File: src/rtl/ctrl_useq_if.sv
// ctrl_useq_if: microcode ROM bus between sequencer (master) and async ROM (slave)
// uaddr: ROM address {opcode, step}; uword: {cond_en, cond_idx[1:0], halt, end, con}
interface ctrl_useq_if #(
  parameter int OPW = 8,
  parameter int SW  = 3,
  parameter int CW  = 30
);
  logic [OPW+SW-1:0] uaddr;
  logic [CW+4:0]     uword;
  modport master (output uaddr, input uword);
  modport slave  (input uaddr, output uword);
endinterface

File: src/rtl/ctrl_useq.sv
// ctrl_useq: microsequencer running a fixed 3-state fetch then stepping an async microcode ROM
// clk, clr_n (async active-low): clock and reset
// run, step, wt: free-run / single-step request / wait-stall
// i, flags: opcode from IR and {xz,xm,az,am}
// rom: ROM bus (uaddr out, uword in)
// con, hlt, tstate, done: control word, halted, current T number, end-of-instruction pulse
module ctrl_useq #(
  parameter int OPW = 8,
  parameter int CW = 30,
  parameter int FLAGW = 4,
  parameter int MAXEX = 6,
  parameter int SW = 3,
  parameter logic [CW-1:0] FETCH1 = 30'h0000003,
  parameter logic [CW-1:0] FETCH2 = 30'h0000004,
  parameter logic [CW-1:0] FETCH3 = 30'h0000018
) (
  input  logic             clk,
  input  logic             clr_n,
  input  logic             run,
  input  logic             step,
  input  logic             wt,
  input  logic [OPW-1:0]   i,
  input  logic [FLAGW-1:0] flags,
  ctrl_useq_if.master      rom,
  output logic [CW-1:0]    con,
  output logic             hlt,
  output logic [SW+1:0]    tstate,
  output logic             done
);
  typedef enum logic [2:0] {F1, F2, F3, EX, IDLE, HALT} state_t;
  state_t st;
  logic [SW-1:0] cnt;
  logic step_q;
  logic [CW-1:0] ucon;
  logic uend, uhalt, cen, cfail, halt_go, last, hold, step_rise;
  logic [1:0] cidx;
  assign ucon = rom.uword[CW-1:0];
  assign uend = rom.uword[CW];
  assign uhalt = rom.uword[CW+1];
  assign cidx = rom.uword[CW+3:CW+2];
  assign cen = rom.uword[CW+4];
  assign cfail = cen & ~flags[cidx];
  assign halt_go = uhalt & ~cfail;
  assign last = uend | uhalt | cfail | (cnt == SW'(MAXEX-1));
  // wait only freezes the active instruction; IDLE and HALT ignore it
  assign hold = wt & (st != IDLE) & (st != HALT);
  assign step_rise = step & ~step_q;
  assign done = (st == EX) & last & ~halt_go & ~wt;
  assign rom.uaddr = {i, (st == EX) ? cnt : SW'(0)};
  always_comb begin
    con = (st == F1) ? FETCH1 :
          (st == F2) ? FETCH2 :
          (st == F3) ? FETCH3 :
          (st == EX && !cfail) ? ucon : '0;
    tstate = (st == F1) ? (SW+2)'(1) :
             (st == F2) ? (SW+2)'(2) :
             (st == F3) ? (SW+2)'(3) :
             (st == EX) ? (SW+2)'(cnt) + (SW+2)'(4) : '0;
  end
  always_ff @(posedge clk or negedge clr_n) begin
    if (!clr_n) begin
      st <= F1;
      cnt <= '0;
      hlt <= 1'b0;
      step_q <= 1'b0;
    end else begin
      step_q <= step;
      if (!hold) begin
        case (st)
          F1: st <= F2;
          F2: st <= F3;
          F3: begin
            st <= EX;
            cnt <= '0;
          end
          EX: begin
            cnt <= last ? '0 : cnt + 1'b1;
            st <= !last ? EX : halt_go ? HALT : run ? F1 : IDLE;
            hlt <= last & halt_go;
          end
          IDLE: st <= (run | step_rise) ? F1 : IDLE;
          HALT: st <= HALT;
          default: st <= F1;
        endcase
      end
    end
  end
endmodule
File: src/flat_wrapper.sv
// flat-port wrapper written by rule: the top's interface ports become plain ports
module ctrl_useq_flat 
#(
  parameter int OPW = 8,
  parameter int CW = 30,
  parameter int FLAGW = 4,
  parameter int MAXEX = 6,
  parameter int SW = 3,
  parameter logic [CW-1:0] FETCH1 = 30'h0000003,
  parameter logic [CW-1:0] FETCH2 = 30'h0000004,
  parameter logic [CW-1:0] FETCH3 = 30'h0000018
)
  (clk, clr_n, run, step, wt, i, flags, con, hlt, tstate, done, rom_uaddr, rom_uword);
  ctrl_useq_if #(.OPW(OPW), .SW(SW), .CW(CW)) rom_i ();
  input  logic clk;
  input  logic clr_n;
  input  logic run;
  input  logic step;
  input  logic wt;
  input  logic [OPW-1:0] i;
  input  logic [FLAGW-1:0] flags;
  output logic [CW-1:0] con;
  output logic hlt;
  output logic [SW+1:0] tstate;
  output logic done;
  output wire logic [$bits(rom_i.uaddr)-1:0] rom_uaddr;
  input wire logic [$bits(rom_i.uword)-1:0] rom_uword;
  assign rom_uaddr = rom_i.uaddr;
  assign rom_i.uword = rom_uword;
  ctrl_useq #(.OPW(OPW), .CW(CW), .FLAGW(FLAGW), .MAXEX(MAXEX), .SW(SW), .FETCH1(FETCH1), .FETCH2(FETCH2), .FETCH3(FETCH3)) u_core (.clk(clk), .clr_n(clr_n), .run(run), .step(step), .wt(wt), .i(i), .flags(flags), .rom(rom_i), .con(con), .hlt(hlt), .tstate(tstate), .done(done));
endmodule
File: config.mk
export PLATFORM = asap7
export DESIGN_NAME = ctrl_useq_flat
export DESIGN_NICKNAME = d
export VERILOG_FILES = /design/src/rtl/ctrl_useq_if.sv /design/src/rtl/ctrl_useq.sv /design/src/flat_wrapper.sv
export SDC_FILE = /design/constraint.sdc
export NUM_CORES = 1
export LEC_CHECK = 0
export BUFFER_PORTS_ARGS = -buffer_cell BUFx2_ASAP7_75t_R
export CAP_MARGIN = 40
export CORE_UTILIZATION = 39
export CORNER = TC
export DETAILED_ROUTE_END_ITERATION = 10
export GPL_TIMING_DRIVEN = 0
export PLACE_DENSITY = 0.82
export RECOVER_POWER = 25
export SYNTH_ARGS = -nofsm -noshare
export SYNTH_HDL_FRONTEND = slang
export SYNTH_SLANG_ARGS = --single-unit
File: constraint.sdc
# times in ps, capacitances in fF
create_clock -name clk -period 300 [get_ports clk]
set_input_delay 15 -clock clk [delete_from_list [all_inputs] [get_ports clk]]
set_output_delay 15 -clock clk [all_outputs]
set_load 1 [all_outputs]
==> qor.csv, run 1 <==
stage;metric;value;unit
global_route;grt_pass1_vias;1350;
cts;cts_root_buf;BUFx2;
drt;first_pass_iters;2;
cts;clock-sinks;8;
critical_path;cp.arrival;275;ps
critical_path;start_kind;flop;
finish;stdcell_count;276;
yosys;syn-instance-count;123;
critical_path;worst_path_max_delay_cell;DFFASRHQNx1;
cts;clockBufferDepth;2;
global_route;m4_usage;0.0542;
die;die_w;7.88;µm
finish;nFillCells;206;
global_route;grt_max_degree;11;
timing;drv_slew;0;
yosys;synth_top_area_cell;DFFASRHQNx1;
timing;finalClockSkew;1.66;ps
timing;hold_viol_final;0;
cts;cts_max_level;1;
yosys;netlist.area_leader.share;0.225;
place;port-buffer-count;90;
yosys;ys_seq_elements;8;
timing;setup_viol;0;
outcome;outcome;completed;
yosys;ys_warn_count;1;
yosys;avgSynthCellArea;0.110;µm²
pwr;max-vdd-ir-drop;7.19;mV
finish;nets;288;
critical_path;path_class;reg2out;
drt;via_per_inst;5.36;
drt;post_drt_wl_per_cell;1.42;µm
finish;area_growth;68.3;%
die;core;33.1;µm²
global_route;grtUsagem2;0.138;
global_route;use_m3;0.149;
timing;fin_crit_sh;0.965;
place;gp_congestion;0.534;
drt;wl;392;µm
timing;whs;4.86;ps
timing;max_slew.worst_pin.slew;60.9;ps
timing;maxSlewHeadroom;0.810;
critical_path;path_cells;BUFx6f -> NOR2x2 -> AND2x4 -> OA211x2 -> BUFx3 -> AND2x2 -> BUFx2;
timing;period_needed;290;ps
cts;cts_tree;done;
yosys;synthTopCellsByArea;DFFASRHQNx1, AND2x2, BUFx2;
pwr;power_density;13400;mW/mm²
min_path;hold_class;in2async;
flow_run;cap_violations;0;
timing;max_freq;3.45;GHz
drt;vias;1479;
die;num_io_pins;100;
cts;insertion_delay;36;ps
cts;cts_buffers;3;
place;hpwl;348;µm
drt;drt-initial-drc-count;21;
finish;drive_above_1_share;0.705;
critical_path;critPathRequiredTime;285;ps
pwr;leakage;20.9;nW
die;fp.dieH;7.88;µm
critical_path;critPathCaptureType;primary output;
global_route;top_usage_layer;M3;
pwr;finalPower;305;µW
yosys;ys_seq_area_frac;0.225;
timing;grt_setup_unrepaired;false;
place;place_ws;40.7;ps
critical_path;cpPeakStageDelay;63;ps
finish;diodes;0;
die;rows;21;
yosys;synthDistinctLibCells;24;
die;initial_core_util;0.408;
place;dpl.cell_count;262;
cts;path_clk_slew;14;ps
global_route;track_usage;0.0743;
yosys;netlist_area;13.5;µm²
critical_path;critPathMaxFanout;10;
global_route;grt_overflow_total;0;
global_route;grt_pass1_wl;588;µm
die;die_area;62.1;µm²
drt;ant_nets;0;
timing;post-route-worst-setup-slack;10.4;ps
drt;drc;0;
## area by class of cell
type	instances	area, µm²	area share
plain buffers	17	1.49	0.0655
clock buffers	3	0.219	0.00963
inverters	11	0.481	0.0212
multi-input cells	85	8.44	0.372
flip-flops and latches	8	3.03	0.134
well taps	42	1.22	0.0539
tie cells	9	0.394	0.0173
repair buffers	101	7.44	0.327
## registers in the layout, summed over array words and instances (netlist names)
register       flops
u_core.cnt         3
u_core.st          3
u_core.hlt         1
u_core.step_q      1
## critical path: cells and delay by family, from the launching register on
| kind | cells | cell delay, ps |
|---|---|---|
| AO/OA/AOI/OAI | 1 | 43 |
| AND/OR/NAND/NOR | 3 | 56 |
| buffers and inverters | 3 | 73 |
| flip-flops | 1 | 63 |
## layout by cell type (no fill, tap or decap), drive strengths merged
master,instances
BUF,121
AND2,30
INV,11
AO21,9
AND3,9
DFFASRHQN,8
TIEHI,8
NOR2,7
AO32,6
OA21,6
NAND2,4
OA211,3
OR2,2
OR3,2
AO22,2
AO211,1
OA31,1
AOI21,1
AOI221,1
OAI21,1
TIELO,1
## metrics by stage
| step | setup TNS (ps) | area, µm² | utilization |
|---|---|---|---|
| finish | 0 | 22.7 | 0.687 |
| global route | 0 | 22.7 | 0.687 |
| CTS | -20.8 | 22.1 | 0.668 |
| detailed placement | 0 | 21.6 | 0.653 |
| global placement | 0 | 21.6 | 0.653 |
| floorplan | 0 | 13.8 | - |
## per-layer routing
| metal | share of wire | wire length, µm |
|---|---|---|
| M2 | 0.31 | 121 |
| M3 | 0.43 | 169 |
| M4 | 0.18 | 70 |
| M5 | 0.079 | 31 |
| M6 | 0 | 0 |
| M7 | 0 | 0 |
## Yosys cell counts
master	n
AND2x2	29
AND2x4	1
AND3x1	9
AO211x2	1
AO21x1	9
AO22x1	2
AO32x1	6
AOI21x1	1
AOI221x1	1
BUFx2	14
BUFx6f	3
DFFASRHQNx1	8
INVx1	11
NAND2x1	4
NOR2x1	6
NOR2x2	1
OA211x2	3
OA21x2	6
OA31x2	1
OAI21x1	1
OR2x2	2
OR3x1	2
TIEHIx1	1
TIELOx1	1
## report_power, final
part           leakage (nW)  internal, mW  switching (mW)  total, mW
Combinational          19.4         0.140           0.101      0.241
Clock                 0.205        0.0102         0.00964     0.0198
Sequential             1.28        0.0381         0.00564     0.0438
Total                  20.9         0.189           0.116      0.305
## logic make-up after synthesis
family          count (synthesis)  synth area share
other cells                     2           0.00648
compound gates                 31             0.267
simple gates                   54             0.359
flops                           8             0.225
buf+inv                        28             0.144
## repair_timing
item | in CTS | in global routing
cloned | 0 | 2
gates resized for setup | 0 | 2
setup buffers | 0 | 5
hold buffers | 4 | 0
hold endpoints to repair | 9 | 0
pin swaps | 0 | 2
setup endpoints to repair | 20 | 25
## worst paths after layout
check	slack, ps	to	cells past startpoint	from
max	10	con[25]	7	u_core.st[0]
min	5	u_core.cnt[1]	3	clr_n
max reg2reg	40	u_core.cnt[2]	7	u_core.st[0]
min reg2reg	70	u_core.hlt	2	u_core.hlt
max in group asynchronous	281	u_core.st[1]	3	clr_n
min in group clk	8	u_core.st[1]	2	wt
Note: power is estimated with default switching activity, not from simulation.
==> inputs of run 2 (changes only) <==
--- a/config.mk
+++ b/config.mk
@@ -11,7 +11,7 @@
 export CORNER = TC
 export DETAILED_ROUTE_END_ITERATION = 10
 export GPL_TIMING_DRIVEN = 0
-export PLACE_DENSITY = 0.82
+export PLACE_DENSITY = 0.9
 export RECOVER_POWER = 25
 export SYNTH_ARGS = -nofsm -noshare
 export SYNTH_HDL_FRONTEND = slang
==> qor.csv, run 2 (synthesis gave the netlist of run 1 again) <==
stage;metric;value;unit;change
pwr;clkPwrFrac;0.067;;+0.002
critical_path;start_kind;flop;;
critical_path;worst_path_max_delay_cell;DFFASRHQNx1;;
pwr;max-vdd-ir-drop;7.34;mV;+2.1%
min_path;hold_class;in2async;;
finish;mostFrequentLayoutCells;BUFx2, AND2x2, INVx1;;
finish;stdcell_count;275;;-0.36%
timing;drv_slew;0;;unchanged
finish;final_cell_area;22.7;µm²;about the same
timing;max_slew.worst_pin.slew;63.1;ps;+2.13 ps
timing;fin_crit_sh;0.972;;+0.00686
critical_path;rrSetupSlack;37;ps;-3 ps
timing;hold_viol_final;0;;unchanged
pwr;p_int;189;µW;+0.46%
flow_run;cap_violations;0;;unchanged
die;num_io_pins;100;;unchanged
die;fp.dieH;7.88;µm;unchanged
finish;final_util;0.687;;about the same
pwr;finalPower;308;µW;+0.98%
global_route;grt_max_degree;11;;unchanged
global_route;grt_overflow_total;0;;unchanged
critical_path;r2r_cells;7;;unchanged
cts;cts_max_level;1;;unchanged
pwr;switchingPower;119;µW;+1.8%
critical_path;critPathRequiredTime;285;ps;about the same
drt;post_drt_wl_per_cell;1.47;µm;+3.7%
drt;vias;1479;;unchanged
pwr;leakage;20.9;nW;+0.33%
die;core;33.1;µm²;unchanged
global_route;grt_pass1_wl;606;µm;+3.1%
drt;drt-initial-drc-count;23;;+9.5%
timing;finalClockSkew;1.74;ps;+0.0835 ps
critical_path;critPathMaxFanout;5;;-5
die;rows;21;;unchanged
critical_path;r2r-start;u_core.st[0];;
timing;maxSlewHeadroom;0.803;;-0.00666
drt;ant_nets;0;;unchanged
finish;diodes;0;;unchanged
cts;cts_root_buf;BUFx2;;
timing;max_freq;3.43;GHz;-0.71%
place;gp_congestion;0.588;;+10%
cts;cts_buffers;3;;unchanged
place;dpl.cell_count;262;;unchanged
place;hpwl;365;µm;+4.7%
cts;clock-sinks;8;;unchanged
cts;path_clk_slew;15;ps;about the same
finish;drive_above_1_share;0.704;;-0.00127
drt;first_pass_iters;4;;+2
drt;wl;405;µm;+3.3%
critical_path;cp.arrival;277;ps;+2 ps
timing;period_needed;292;ps;+2.06 ps
critical_path;cpPeakStageDelay;63;ps;about the same
pwr;power_density;13600;mW/mm²;+1.0%
cts;insertion_delay;37;ps;about the same
critical_path;r2r-end;u_core.cnt[2];;
finish;layout_commonest_cell;BUFx2;;
drt;via_per_inst;5.38;;+0.36%
die;die_w;7.88;µm;unchanged
place;port-buffer-count;90;;unchanged
timing;setup_viol;0;;unchanged
critical_path;worst_path_most_repeated_cell;BUFx6f;;
cts;clockBufferDepth;2;;unchanged
finish;area_growth;68.1;%;about the same
global_route;track_usage;0.0772;;+0.00291
outcome;outcome;completed;;
timing;finalSetupTns;0;ps;unchanged
die;die_area;62.1;µm²;unchanged
cts;cts_tree;done;;
pwr;p_seq_frac;0.142;;-0.002
place;place_area;21.6;µm²;unchanged
global_route;grt_pass1_vias;1384;;+2.5%
finish;top_regs;u_core.cnt (3), u_core.st (3);;
finish;nets;287;;-0.35%
critical_path;critPathCaptureType;primary output;;
critical_path;path_class;reg2out;;
pwr;p_sw_frac;0.385;;+0.00319
critical_path;path_cells;BUFx6f -> NOR2x2 -> AND2x4 -> OA211x2 -> BUFx6f -> AO32x1 -> BUFx3;;
drt;drc;0;;unchanged
pwr;combPwrFrac;0.791;;about the same
die;initial_core_util;0.408;;unchanged
==> run 2: cell count changes in the layout (fill, tap and decap cells not counted) <==
cell,previous run,this run
BUFx2,111,108
BUFx3,7,8
BUFx4f,0,1
==> run 2: worst max-delay path, delay by kind of cell (launching register included) <==
kind	cells	cell delay (ps)
flops	1	63
simple gates	2	33
compound gates	2	74
buf+inv	3	67
==> run 2: cell type report <==
cell class | instances | area, µm²
repair buffers | 100 | 7.39
well taps | 42 | 1.22
tie cells | 9 | 0.394
fillers | 196 | 10.4
inverters | 11 | 0.481
plain buffers | 17 | 1.52
flip-flops and latches | 8 | 3.03
multi-input cells | 85 | 8.44
clock buffers | 3 | 0.219
==> run 2: worst max path at each step <==
stage | start | end | slack [ps] | depth (start not counted)
6_report | u_core.st[0] | con[1] | 8 | 7
5_1_grt | u_core.st[0] | con[16] | -0.3 | 7
4_1_cts | u_core.st[0] | con[1] | 0.06 | 7
3_5_place_dp | u_core.st[0] | con[25] | 41 | 7
3_3_place_gp | u_core.st[0] | con[25] | 42 | 7
2_1_floorplan | u_core.st[0] | con[10] | 72 | 6
==> run 2: metal layers <==
| layer | wire length [µm] | vias to the layer above | track usage |
|---|---|---|---|
| M4 | 91 | 25 | 0.0597 |
| M5 | 20 | 0 | 0.0238 |
| M2 | 135 | 696 | 0.155 |
| M1 | - | 613 | - |
| M6 | 0 | 0 | 0 |
| M7 | 0 | - | 0 |
| M3 | 157 | 145 | 0.144 |
==> run 2: power groups by stage <==
stage	Sequential (mW)	Combinational [mW]	Clock, mW
floorplan	0.0433	0.152	0
global placement	0.0437	0.223	0
detailed placement	0.0438	0.224	0
CTS	0.0433	0.227	0.0209
global route	0.0445	0.255	0.0220
finish	0.0438	0.244	0.0206
==> run 2: stage by stage <==
stage / hold WS [ps] / setup WS [ps]
3_5_place_dp: 15.2 / 40.9
3_3_place_gp: 14.9 / 41.8
2_1_floorplan: -6.16 / 72.1
6_report: 3.63 / 8.32
4_1_cts: 3.90 / 0.0555
5_1_grt: 3.26 / -0.331
==> run 2: what timing repair did <==
item	in CTS	in global routing
gates cloned	0	2
pin swaps	0	2
hold endpoints to repair	9	0
setup buffers	0	4
gates resized for setup	2	4
hold buffers	4	0
endpoints found under the setup margin	20	25
